$ cat config.mk
export PLATFORM = ihp-sg13g2
export DESIGN_NAME = msk_nlfsr_ctrl
export DESIGN_NICKNAME = d
export VERILOG_FILES = /design/src/rtl/msk_nlfsr_pkg.sv /design/src/rtl/msk_ks_outreg.sv /design/src/rtl/msk_nlfsr_ctrl.sv
export SDC_FILE = /design/constraint.sdc
export NUM_CORES = 1
export LEC_CHECK = 0
export ABC_AREA = 1
export BUFFER_PORTS_ARGS = -buffer_cell sg13g2_buf_2
export CORE_MARGIN = 20
export CORE_UTILIZATION = 52
export DETAILED_ROUTE_END_ITERATION = 10
export PLACE_DENSITY = 0.83
export SYNTH_ARGS = -nofsm -noshare
export SYNTH_HDL_FRONTEND = slang
export SYNTH_SLANG_ARGS = --single-unit
$ cat constraint.sdc
create_clock -name clk -period 1.88 [get_ports clk]
set_clock_uncertainty 0.1 [all_clocks]
set_input_delay 0.094 -clock clk [delete_from_list [all_inputs] [get_ports clk]]
set_output_delay 0.094 -clock clk [all_outputs]
set_load 0.01 [all_outputs]
$ cat src/rtl/msk_nlfsr_pkg.sv
// Shared definitions for the masked NLFSR keystream sequencer: register width,
// sequencer state encoding and a small state-class helper.
package msk_nlfsr_pkg;

  localparam int NLFSR_W = 56;

  typedef enum logic [2:0] {
    ST_IDLE = 3'd0,
    ST_LOAD = 3'd1,
    ST_IV   = 3'd2,
    ST_WARM = 3'd3,
    ST_RUN  = 3'd4,
    ST_WIPE = 3'd5
  } state_e;

  // True in the states where the NLFSR may be clocked with fresh randomness.
  function automatic logic is_step_state(input state_e st);
    return (st == ST_WARM) || (st == ST_RUN);
  endfunction

endpackage

$ cat src/rtl/msk_ks_outreg.sv
// One-bit valid/ready output register: a loaded bit is held stable until the
// consumer takes it; a clear discards it.
module msk_ks_outreg (
  input  logic clk,
  input  logic rst_n,
  input  logic clr_i,
  input  logic load_i,
  input  logic bit_i,
  input  logic ready_i,
  output logic valid_o,
  output logic bit_o
);

  logic valid_q;
  logic bit_q;

  // Valid flag and data bit; the data only changes on a load.
  always_ff @(posedge clk or negedge rst_n) begin
    if (!rst_n) begin
      valid_q <= 1'b0;
      bit_q   <= 1'b0;
    end else if (clr_i) begin
      valid_q <= 1'b0;
    end else if (load_i) begin
      valid_q <= 1'b1;
      bit_q   <= bit_i;
    end else if (ready_i) begin
      valid_q <= 1'b0;
    end
  end

  assign valid_o = valid_q;
  assign bit_o   = bit_q;

endmodule

$ cat src/rtl/msk_nlfsr_ctrl.sv
// Sequencer for the two-share masked NLFSR: seed load, serial IV, masked warm-up,
// unmasked keystream output. Define MSK_NLFSR_CTRL_WIPE_EN to zeroise on exit.
module msk_nlfsr_ctrl
  import msk_nlfsr_pkg::*;
#(
  parameter int IV_BITS = 32,
  parameter int WARMUP  = 112,
  parameter int LEN_W   = 16
) (
  input  logic               clk,
  input  logic               rst_n,
  input  logic               i_start,
  input  logic               i_abort,
  input  logic [NLFSR_W-1:0] i_seed1,
  input  logic [NLFSR_W-1:0] i_seed2,
  input  logic [IV_BITS-1:0] i_iv,
  input  logic [LEN_W-1:0]   i_len,
  input  logic [1:0]         i_rnd,
  input  logic               i_rnd_valid,
  output logic               o_rnd_ready,
  output logic               o_load,
  output logic [NLFSR_W-1:0] o_wdata1,
  output logic [NLFSR_W-1:0] o_wdata2,
  output logic               o_ser_in_valid,
  output logic               o_ser_in,
  output logic               o_halt,
  output logic               o_r1,
  output logic               o_r2,
  output logic               o_rxor,
  input  logic [NLFSR_W-1:0] i_rdata_xor,
  output logic               o_ks_valid,
  output logic               o_ks_bit,
  input  logic               i_ks_ready,
  output logic               o_busy,
  output logic               o_done
);

  localparam int IV_CW = $clog2(IV_BITS + 1);
  localparam int WM_CW = $clog2(WARMUP + 1);
  localparam logic [IV_CW-1:0] IV_LAST = IV_CW'(IV_BITS - 1);
  localparam logic [WM_CW-1:0] WM_LAST = WM_CW'(WARMUP - 1);

  state_e             state_q;
  logic [NLFSR_W-1:0] seed1_q, seed2_q;
  logic [IV_BITS-1:0] iv_q;
  logic [LEN_W-1:0]   len_q, gen_cnt_q;
  logic [IV_CW-1:0]   iv_cnt_q;
  logic [WM_CW-1:0]   warm_cnt_q;
  logic               load_q, ser_valid_q, rxor_q, busy_q, done_q;
`ifdef MSK_NLFSR_CTRL_WIPE_EN
  logic               wipe_done_q;
`endif

  logic abort_s, step_s, run_last_s, run_done_s, ks_load_s;
  logic ks_valid_s, ks_bit_s;
  logic unused_rdata_s;

  assign abort_s        = i_abort && (state_q != ST_IDLE);
  assign run_last_s     = (gen_cnt_q == len_q);
  assign run_done_s     = (state_q == ST_RUN) && run_last_s && (!ks_valid_s || i_ks_ready);
  assign ks_load_s      = step_s && (state_q == ST_RUN);
  assign unused_rdata_s = ^i_rdata_xor[NLFSR_W-1:1];

  // NLFSR step qualifier; in RUN it also waits for room in the output register.
  always_comb begin
    step_s = 1'b0;
    if (!is_step_state(state_q) || i_abort || !i_rnd_valid) begin
      step_s = 1'b0;
    end else begin
      case (state_q)
        ST_WARM: step_s = 1'b1;
        ST_RUN:  step_s = !run_last_s && (!ks_valid_s || i_ks_ready);
        default: step_s = 1'b0;
      endcase
    end
  end

  // Sequencer state, latched job parameters and registered NLFSR controls.
  always_ff @(posedge clk or negedge rst_n) begin
    if (!rst_n) begin
      state_q     <= ST_IDLE;
      seed1_q     <= {NLFSR_W{1'b0}};
      seed2_q     <= {NLFSR_W{1'b0}};
      iv_q        <= {IV_BITS{1'b0}};
      len_q       <= {LEN_W{1'b0}};
      gen_cnt_q   <= {LEN_W{1'b0}};
      iv_cnt_q    <= {IV_CW{1'b0}};
      warm_cnt_q  <= {WM_CW{1'b0}};
      load_q      <= 1'b0;
      ser_valid_q <= 1'b0;
      rxor_q      <= 1'b0;
      busy_q      <= 1'b0;
      done_q      <= 1'b0;
`ifdef MSK_NLFSR_CTRL_WIPE_EN
      wipe_done_q <= 1'b0;
`endif
    end else begin
      load_q      <= 1'b0;
      ser_valid_q <= 1'b0;
      done_q      <= 1'b0;
      if (abort_s) begin
        rxor_q <= 1'b0;
`ifdef MSK_NLFSR_CTRL_WIPE_EN
        wipe_done_q <= 1'b0;
        if (state_q == ST_WIPE) begin
          state_q <= ST_IDLE;
          busy_q  <= 1'b0;
        end else begin
          state_q <= ST_WIPE;
          load_q  <= 1'b1;
          seed1_q <= {NLFSR_W{1'b0}};
          seed2_q <= {NLFSR_W{1'b0}};
          iv_q    <= {IV_BITS{1'b0}};
        end
`else
        state_q <= ST_IDLE;
        busy_q  <= 1'b0;
`endif
      end else begin
        case (state_q)
          ST_IDLE: begin
            if (i_start) begin
              state_q    <= ST_LOAD;
              seed1_q    <= i_seed1;
              seed2_q    <= i_seed2;
              iv_q       <= i_iv;
              len_q      <= i_len;
              gen_cnt_q  <= {LEN_W{1'b0}};
              iv_cnt_q   <= {IV_CW{1'b0}};
              warm_cnt_q <= {WM_CW{1'b0}};
              load_q     <= 1'b1;
              busy_q     <= 1'b1;
            end
          end
          ST_LOAD: begin
            state_q     <= ST_IV;
            ser_valid_q <= 1'b1;
          end
          ST_IV: begin
            // IV leaves LSB first from the bottom of the shift register.
            iv_q <= iv_q >> 1;
            if (iv_cnt_q == IV_LAST) begin
              state_q <= ST_WARM;
            end else begin
              iv_cnt_q    <= iv_cnt_q + IV_CW'(1);
              ser_valid_q <= 1'b1;
            end
          end
          ST_WARM: begin
            if (step_s) begin
              if (warm_cnt_q == WM_LAST) begin
                state_q <= ST_RUN;
                rxor_q  <= 1'b1;
              end else begin
                warm_cnt_q <= warm_cnt_q + WM_CW'(1);
              end
            end
          end
          ST_RUN: begin
            if (step_s) begin
              gen_cnt_q <= gen_cnt_q + LEN_W'(1);
            end
            if (run_done_s) begin
              rxor_q <= 1'b0;
`ifdef MSK_NLFSR_CTRL_WIPE_EN
              state_q     <= ST_WIPE;
              load_q      <= 1'b1;
              seed1_q     <= {NLFSR_W{1'b0}};
              seed2_q     <= {NLFSR_W{1'b0}};
              iv_q        <= {IV_BITS{1'b0}};
              wipe_done_q <= 1'b1;
`else
              state_q <= ST_IDLE;
              busy_q  <= 1'b0;
              done_q  <= 1'b1;
`endif
            end
          end
          ST_WIPE: begin
            state_q <= ST_IDLE;
            busy_q  <= 1'b0;
`ifdef MSK_NLFSR_CTRL_WIPE_EN
            done_q      <= wipe_done_q;
            wipe_done_q <= 1'b0;
`endif
          end
          default: begin
            state_q <= ST_IDLE;
            busy_q  <= 1'b0;
            rxor_q  <= 1'b0;
          end
        endcase
      end
    end
  end

  msk_ks_outreg u_outreg (
    .clk     (clk),
    .rst_n   (rst_n),
    .clr_i   (abort_s),
    .load_i  (ks_load_s),
    .bit_i   (i_rdata_xor[0]),
    .ready_i (i_ks_ready),
    .valid_o (ks_valid_s),
    .bit_o   (ks_bit_s)
  );

  // Seed registers are zero while wiping, so the gated share outputs are zero then.
  assign o_load         = load_q;
  assign o_wdata1       = load_q ? seed1_q : {NLFSR_W{1'b0}};
  assign o_wdata2       = load_q ? seed2_q : {NLFSR_W{1'b0}};
  assign o_ser_in_valid = ser_valid_q;
  assign o_ser_in       = ser_valid_q & iv_q[0];
  assign o_halt         = ~step_s;
  assign o_rnd_ready    = step_s;
  assign o_r1           = step_s & i_rnd[0];
  assign o_r2           = step_s & i_rnd[1];
  assign o_rxor         = rxor_q;
  assign o_ks_valid     = ks_valid_s;
  assign o_ks_bit       = ks_bit_s;
  assign o_busy         = busy_q;
  assign o_done         = done_q;

endmodule

[After elaboration in Yosys (flattened, before gate mapping)]
Index checks and enable logic that the tools add are counted.
Cells by class
  add/subtract/negate cells: 3
  equal/unequal tests: 20
  mux-type cells: 43
  bitwise gates (word level): 5
  reductions and logical operators: 30
Operators with widths (count)
  $mux W56: 2
  $pmux W32 S2: 1
  $mux W16: 2
  $mux W32: 1
  $pmux W16 S2: 1
  $mux W7: 3
  $mux W1: 18
  $mux W3: 6
  $add A16 B1 Y16 const B: 1
  $eq A16 B16 Y1: 1
  $pmux W3 S5: 1
  $pmux W7 S2: 1
  $mux W6: 2
  $ne A3 B3 Y1 const B: 4
  $pmux W6 S2: 1
  $reduce_and A4 Y1: 3
  $ne A2 B2 Y1 const B: 5
  $reduce_and A5 Y1: 2
  $reduce_and A3 Y1: 3
  $add A7 B1 Y7 const B: 1
  $eq A7 B7 Y1 const B: 1
  $add A6 B1 Y6 const B: 1
  $eq A3 B2 Y1 const B: 2
  $eq A3 B3 Y1 const B: 2
  17 further kinds: 36
Storage, ports and cells
  register bits: 199
  input bits: 224
  output and inout bits: 124

[Logic depth before layout (Yosys ltp)]
Gate-level depths: netlist of the first run.
  depth after elaboration: 9
  depth in mapped cells: 15
  mapped depth without buffers: 13

[Cells and area by module]
From an unflattened synthesis of the first run, not the netlist that was laid out.
Second synthesis, totals
  cell total of the unflattened synthesis: 979
  area total of the unflattened synthesis: 17035.2 µm²
Modules (own cells, without submodules)
  msk_nlfsr_ctrl: instances 1, cells an instance 969, area each 16866.4 µm², seq. area each 9650.8 µm²
  msk_ks_outreg: instances 1, cells an instance 10, area each 168.7 µm², seq. area each 98.0 µm²

[Worst setup path before layout of the first run]
Ideal clock, no wire load.
  kind: register to register
  start point: register gen_cnt_q[11]
  end point: register gen_cnt_q[2]
  library setup time: 0.125 ns
  arrival: 1.233 ns
  data required time: 1.655 ns
  path slack: 0.422 ns
  cell stages (with the launch flop): 16
  path buffers: 4
  period minus slack after synthesis: 1.458 ns
  cell sequence: dfrbpq_1 > buf_1 > xor2_1 > nor2_1 > nand2_1 > nor2_1 > nand2_1 > nand2_1 > nand2_1 > nand3_1 > buf_1 > nand2_1 > buf_8 > buf_2 > nor2_1 > a21oi_1
On the way
  longest elaborated chain between the ends: 7
Ends and longest elaborated chain
  start, declared: RTL line msk_nlfsr_ctrl.sv:46  | logic [LEN_W-1:0] len_q, gen_cnt_q;
  start signal, assigned: RTL line msk_nlfsr_ctrl.sv:86  | gen_cnt_q <= {LEN_W{1'b0}};
  start signal, assigned: RTL line msk_nlfsr_ctrl.sv:128  | gen_cnt_q <= {LEN_W{1'b0}};
  start signal, assigned: RTL line msk_nlfsr_ctrl.sv:161  | gen_cnt_q <= gen_cnt_q + LEN_W'(1);
  $eq A16 B16 Y1: RTL line msk_nlfsr_ctrl.sv:59  | assign run_last_s = (gen_cnt_q == len_q);
  $logic_not A1 Y1: RTL line msk_nlfsr_ctrl.sv:72  | ST_RUN: step_s = !run_last_s && (!ks_valid_s || i_ks_ready);
  $logic_and A1 B1 Y1: RTL line msk_nlfsr_ctrl.sv:72
  $pmux W1 S2: RTL line msk_nlfsr_ctrl.sv:70  | case (state_q)
  $mux W1: RTL line msk_nlfsr_ctrl.sv:67  | if (!is_step_state(state_q) || i_abort || !i_rnd_valid) begin
  $ne A2 B2 Y1 (no source line)
  $reduce_and A4 Y1 (no source line)
Every way passes these cells.
A chain may end at the register's enable or synchronous reset.

[Final worst setup path of the first run]
  start point: register load_q, in the netlist o_load
  end point: output o_wdata2[50]
On the way
  longest elaborated chain between the ends: 1
Ends and longest elaborated chain
  start, declared: RTL line msk_nlfsr_ctrl.sv:49  | logic load_q, ser_valid_q, rxor_q, busy_q, done_q;
  start signal, assigned: RTL line msk_nlfsr_ctrl.sv:89  | load_q <= 1'b0;
  start signal, assigned: RTL line msk_nlfsr_ctrl.sv:98  | load_q <= 1'b0;
  start signal, assigned: RTL line msk_nlfsr_ctrl.sv:131  | load_q <= 1'b1;
  $mux W56: RTL line msk_nlfsr_ctrl.sv:211  | assign o_wdata2 = load_q ? seed2_q : {NLFSR_W{1'b0}};
  end, declared: RTL line msk_nlfsr_ctrl.sv:23  | output logic [NLFSR_W-1:0] o_wdata2,
Every way passes these cells.

==> flow_metrics.py, run 1 <==
metrics = {
    "finish": {
        "fin_util_pct": 76.5,
        "final-seq-area_um2": 9750,
        "stdcell_count": 1540,
        "area_delta_synth_final_pct": 44.0,
        "nets": 1759,
        "multi_input_area_um2": 6030,
        "fillers": 1120,
        "final_layout_size_suffix_gt1_share_pct": 24.3,
        "final_cell_area_um2": 24500,
        "diodes": 0,
    },
    "global_route": {
        "top_usage_layer": "Metal2",
        "grt_usage_pct": 13.0,
        "grtUsagemetal4_pct": 1.62,
        "grt_start_max_net_pins": 17,
        "grt_pass1_wl_um": 71800,
        "grt-ovfl-total": 0,
        "antenna_found_initial": 0,
        "grtUsagemetal3_pct": 18.7,
        "first_global_vias": 9185,
        "metal2_usage_pct": 33.6,
    },
    "pwr": {
        "power_switching_uw": 5330,
        "intPower_uw": 14100,
        "seqPwrFrac_pct": 46.9,
        "combPwrFrac_pct": 33.2,
        "power.share.clock_pct": 19.9,
        "p_per_area_nw_per_um2": 794,
        "p_leak_uw": 0.739,
        "p_sw_share_pct": 27.4,
        "ir_drop_uv": 53700,
    },
    "clock_network": {
        "clockBufferDepth": 3,
        "clk_pin_slew_ns": 0.03,
        "cts_sinks": 199,
        "cts_buffers": 49,
        "clk_latency_ns": 0.37,
        "cts_tree": "done",
        "clockRootBuffer": "buf_8",
        "cts_setup_buffers": 0,
        "cts_max_level": 5,
    },
    "timing": {
        "drv_fanout": 1,
        "setup_slack_ns": 0.114,
        "fin_crit_ns": 1.77,
        "worstMarginPinSlew_ns": 0.300,
        "timing.hold.ws_ns": 0.184,
        "drv_slew": 0,
        "rsz0062_at_grt": "false",
        "slew-limit-headroom_pct": 88.0,
        "fin_crit_sh_pct": 93.9,
        "fmax_mhz": 566,
        "hold_viol_final": 0,
        "setup_violations": 0,
    },
    "drt": {
        "firstDrtPassIters": 5,
        "drt-total-wl_um": 49300,
        "num_vias": 9305,
        "drt_iter0_drc": 626,
        "drtAntennaViolNets": 0,
        "wire_per_inst_um": 32.0,
        "drc": 0,
        "via_per_inst": 6.04,
    },
    "synth": {
        "netlist_area_um2": 17000,
        "syn-num-nets": 1192,
        "syn_area_per_cell_um2": 17.6,
        "ys_ff_latch": 199,
        "yosysTopAreaCellShare_pct": 57.2,
        "yosysTopAreaCell": "dfrbpq_1",
        "ys_warn_count": 1,
        "synth.distinct_cells": 28,
        "synthCells": 968,
        "netlist_top_cells_area": "dfrbpq_1 57%, mux2_1 14%, nand2_1 7.9%",
        "seq_area_frac_synth_pct": 57.2,
    },
    "critical_path": {
        "critPathKind": "reg -> out",
        "cp-start-kind": "flop",
        "crit_fanout": 8,
        "end_kind": "output port",
        "crit_arrival_ns": 1.57,
        "worstPathRequired_ns": 1.69,
    },
    "die": {
        "die_width_um": 221,
        "tapCellCount": 0,
        "die_y_um": 221,
        "start_util_pct": 53.1,
        "fp-row-count": 47,
        "io_pins": 348,
        "die_area_um2": 48800,
        "core_um2": 32100,
    },
    "placed_design": {
        "pre_cts_ws_ns": -0.000907,
        "place.gp.congestion": 0.554,
        "dpl_cell_area_um2": 20200,
        "placed_cells": 1316,
        "port_buffers": 292,
        "dp_hpwl_um": 29600,
    },
    "min_path": {
        "hold_class": "in -> reg",
    },
    "outcome": {
        "violations": "fanout limit",
        "outcome": "finished, violations left",
    },
    "flow_run": {
        "drv_cap": 0,
    },
}
metrics by stage:
stage	power, uW	setup TNS (ns)
detailed placement	14800	-0.00106
floorplan	12600	0
finish	19500	0
CTS	19000	0
global route	20200	0
global placement	14600	0
synthesized netlist by cell type:
cell	n
dfrbpq_1	199
nand2_1	185
inv_1	156
mux2_1	129
o21ai_1	81
nor2_1	39
buf_1	36
nand2b_1	36
a21oi_1	28
nand3_1	16
xor2_1	16
buf_2	12
nor2b_1	7
nor3_1	6
nand4_1	5
a22oi_1	2
buf_8	2
nand3b_1	2
nor3_2	2
a21o_1	1
a21oi_2	1
a221oi_1	1
and3_1	1
nand2_2	1
nor2_2	1
nor2b_2	1
nor4_1	1
or2_1	1
layout make-up:
| type | instances | area share (%) |
|---|---|---|
| clock buffer | 49 | 6.13 |
| clock inverter | 7 | 0.155 |
| inverter | 156 | 3.47 |
| multi-input combinational | 563 | 24.6 |
| sequential | 199 | 39.7 |
| timing repair buffer | 566 | 25.9 |
routing by layer:
layer	part of all wire [%]	wire [um]
Metal5	0.21	103
Metal3	41	20500
Metal2	51	25100
Metal4	7.4	3660
cells in the final DEF (no fill, tap or decap):
cell type      count
buf_16            16
buf_4              2
a21oi_2            1
nand2b_1          36
dlygate4sd3_1    168
a22oi_1            2
buf_2            304
a221oi_1           1
nand3b_1           2
buf_1             82
mux2_1           129
nand2_1          185
nor2b_2            1
nor3_1             6
nand4_1            5
nand2_2            1
nand3_1           16
xor2_1            16
nor4_1             1
nor3_2             2
or2_1              1
buf_8             43
a21oi_1           28
nor2_1            37
inv_1            162
nor2_2             3
o21ai_1           81
inv_2              1
nor2b_1            7
dfrbpq_1         199
and3_1             1
a21o_1             1
power groups by stage:
stage          Clock [uW]  Combinational, uW  Sequential (uW)
2_1_floorplan           0               3760             8830
3_3_place_gp            0               5600             8990
3_5_place_dp            0               5740             9050
4_1_cts              3850               6080             9040
5_1_grt              4060               6900             9260
6_report             3870               6470             9140
path summary, 6_finish.rpt:
kind,start,endpoint,slack [ns],cells past startpoint
max,o_load,o_wdata2[50],0.11,6
min,i_seed2[5],seed2_q[5],0.18,3
max reg2reg,state_q[2],iv_q[19],0.15,10
min reg2reg,iv_cnt_q[4],iv_cnt_q[4],0.19,2
max in group asynchronous,rst_n,seed2_q[33],0.69,5
min in group asynchronous,rst_n,seed1_q[25],0.27,2
cell families after synthesis:
logic type	synth area share, %
mux	13.7
simple gates	14.1
compound gates	6.18
xor+xnor	1.36
buf+inv	7.43
flops	57.2
critical path: stages (launching register included):
cell      delay [ns]
dfrbpq_1        0.28
buf_1           0.24
buf_2           0.19
buf_1           0.19
nand2_1         0.14
inv_1           0.07
buf_2           0.10
what timing repair did:
action                                  CTS  global route
endpoints found under the hold margin   173             0
hold buffers                            168             0
resized for setup                         1             4
gates cloned                              0             0
endpoints found under the setup margin    4            13
registers in the layout, summed over array words and instances (netlist names):
| register | flops |
|---|---|
| gen_cnt_q | 16 |
| iv_cnt_q | 6 |
| iv_q | 32 |
| len_q | 16 |
| o_busy | 1 |
| o_done | 1 |
| o_load | 1 |
| o_rxor | 1 |
| o_ser_in_valid | 1 |
| seed1_q | 56 |
| seed2_q | 56 |
| state_q | 3 |
| u_outreg.bit_o | 1 |
| u_outreg.valid_o | 1 |
| warm_cnt_q | 7 |
Power figures use the tool's default switching activity.
==> run 2, diff against run 1 <==
CORE_MARGIN = default   (was 20)
==> run 2 against run 1 <==
Against the previous run: the run still ends with fanout limit unresolved; global-route usage rose by 0.57 points; sequential power barely moved; die area fell by 4.5%; largest cell class unchanged; routed wire length fell by 0.97%.
==> flow_metrics.py, run 2 (same netlist as run 1, synthesis figures left out) <==
metrics = {
    "outcome": {
        "outcome": "finished, violations left",
        "violations": "fanout limit",
    },
    "pwr": {
        "p_sw_share_pct": 27.4,
        "intPower_uw": 14000,
        "combPwrFrac_pct": 32.4,
        "seqPwrFrac_pct": 47.6,
        "power.share.clock_pct": 20.1,
        "p_per_area_nw_per_um2": 785,
        "ir_drop_uv": 12300,
        "p_leak_uw": 0.740,
        "power_switching_uw": 5290,
    },
    "clock_network": {
        "clk_pin_slew_ns": 0.03,
        "cts_tree": "done",
        "clk_latency_ns": 0.37,
        "clockBufferDepth": 3,
        "cts_sinks": 199,
        "cts_buffers": 49,
        "cts_max_level": 5,
        "clockRootBuffer": "buf_8",
    },
    "critical_path": {
        "end_kind": "flop",
        "crit_fanout": 4,
        "crit_top_cell": "nand2_1",
        "crit_family": "simple AND/OR/NAND/NOR gates",
        "worstPathRequired_ns": 2.03,
        "critPathMaxStageDelay_ns": 0.38,
        "cp-start-kind": "flop",
        "cpMaxStageDelayCell": "dlygate4sd3_1",
        "path_buf_inv": 3,
        "cp_cell_sequence": "nor2_1 -> nand2_1 -> or2_1 -> nand2_1 -> buf_1 -> inv_1 -> nand2_1 -> nor2_2 -> nor2_1 -> a21oi_1 -> dlygate4sd3_1",
        "crit_arrival_ns": 1.92,
        "critPathKind": "reg -> reg",
    },
    "drt": {
        "num_vias": 9370,
        "wire_per_inst_um": 31.4,
        "drc": 0,
        "firstDrtPassIters": 5,
        "drtAntennaViolNets": 0,
        "via_per_inst": 6.01,
        "drt_iter0_drc": 656,
        "drt-total-wl_um": 48900,
    },
    "finish": {
        "final_layout_size_suffix_gt1_share_pct": 23.4,
        "area_delta_synth_final_pct": 44.0,
        "stdcell_count": 1558,
        "diodes": 0,
        "nets": 1777,
        "final_cell_mix": "303 x buf_2, 198 x dfrbpq_1, 185 x nand2_1",
        "top_regs": "seed1_q: 56 flops, seed2_q: 56 flops, iv_q: 32 flops",
        "final_common_cell": "buf_2",
    },
    "global_route": {
        "grt_usage_pct": 13.6,
        "first_global_vias": 9180,
        "antenna_found_initial": 0,
        "grt_pass1_wl_um": 72600,
        "grt_start_max_net_pins": 17,
        "grt-ovfl-total": 0,
    },
    "timing": {
        "drv_fanout": 1,
        "setup_violations": 0,
        "fin_crit_ns": 1.77,
        "rsz0062_at_grt": "true",
        "fin_crit_sh_pct": 94.2,
        "worstMarginPinSlew_ns": 0.266,
        "final.setup.tns_ns": 0,
        "slew-limit-headroom_pct": 89.4,
        "setup_slack_ns": 0.110,
        "hold_viol_final": 0,
        "drv_slew": 0,
        "fmax_mhz": 565,
        "timing.hold.ws_ns": 0.183,
    },
    "flow_run": {
        "drv_cap": 0,
    },
    "die": {
        "fp-row-count": 47,
        "core_um2": 32100,
        "start_util_pct": 53.1,
        "io_pins": 348,
        "die_width_um": 216,
        "tapCellCount": 0,
        "die_area_um2": 46700,
        "die_y_um": 216,
    },
    "min_path": {
        "hold_class": "in -> reg",
    },
    "placed_design": {
        "pre_cts_ws_ns": 0.187,
        "port_buffers": 292,
        "dp_hpwl_um": 28700,
        "place.gp.congestion": 0.609,
        "placed_cells": 1329,
    },
}
-- run 2: cell count changes in the layout (fill, tap and decap cells not counted) --
cell,previous run,this run
nor2_2,3,2
buf_4,2,1
inv_1,162,163
buf_8,43,36
buf_1,82,109
inv_2,1,0
dfrbpq_2,0,1
nor2_1,37,38
dfrbpq_1,199,198
buf_2,304,303
-- run 2: metrics by stage --
| step | power (uW) | cell area, um2 | utilization, % |
|---|---|---|---|
| 3_3_place_gp | 14400 | 20200 | 63.0 |
| 6_report | 19300 | 24500 | 76.5 |
| 3_5_place_dp | 14600 | 20200 | 63.0 |
| 4_1_cts | 18700 | 24500 | 76.4 |
| 5_1_grt | 20000 | 24500 | 76.5 |
| 2_1_floorplan | 12600 | 17000 | - |
-- run 2: power by group through the flow --
stage	registers, uW	clock network [uW]	logic [uW]
after floorplan	8830	0	3760
after global placement	9010	0	5360
after detailed placement	9060	0	5520
after CTS	9040	3830	5830
after global routing	9270	4060	6660
final	9160	3870	6240
-- run 2: path summary, 6_finish.rpt --
| kind | start | endpoint | slack, ns | cells past startpoint |
|---|---|---|---|---|
| setup / recovery | state_q[0] | state_q[1] | 0.11 | 11 |
| hold / removal | i_seed1[13] | seed1_q[13] | 0.18 | 3 |
| setup reg to reg | state_q[0] | state_q[1] | 0.11 | 11 |
| hold reg to reg | iv_cnt_q[5] | iv_cnt_q[5] | 0.19 | 1 |
| max in group asynchronous | rst_n | seed1_q[51] | 0.73 | 5 |
| min in group asynchronous | rst_n | iv_q[16] | 0.31 | 2 |
-- run 2: worst register-to-register path: stages (launching register included) --
cell	delay, ns
dfrbpq_1	0.19
nor2_1	0.16
nand2_1	0.11
or2_1	0.15
nand2_1	0.07
buf_1	0.11
inv_1	0.07
nand2_1	0.08
nor2_2	0.07
nor2_1	0.10
a21oi_1	0.08
dlygate4sd3_1	0.38
-- run 2: per-layer routing --
metal | track usage, % | wire length, um
Metal3 | 20.2 | 20900
Metal2 | 34.8 | 24500
Metal4 | 1.04 | 3290
Metal5 | 0.147 | 194
-- run 2: area by class of cell --
| class | count | area (um2) |
|---|---|---|
| sequential | 199 | 9750 |
| inverter | 156 | 849 |
| timing repair buffer | 584 | 6370 |
| clock buffer | 49 | 1500 |
| clock inverter | 7 | 38.1 |
| multi-input combinational | 563 | 6020 |
| fill | 1090 | 7530 |
-- run 2: repair_timing --
item	in CTS	in global routing
setup buffers	0	5
gates resized for setup	0	3
endpoints found under the hold margin	173	0
setup endpoints to repair	0	5
hold buffers	168	0
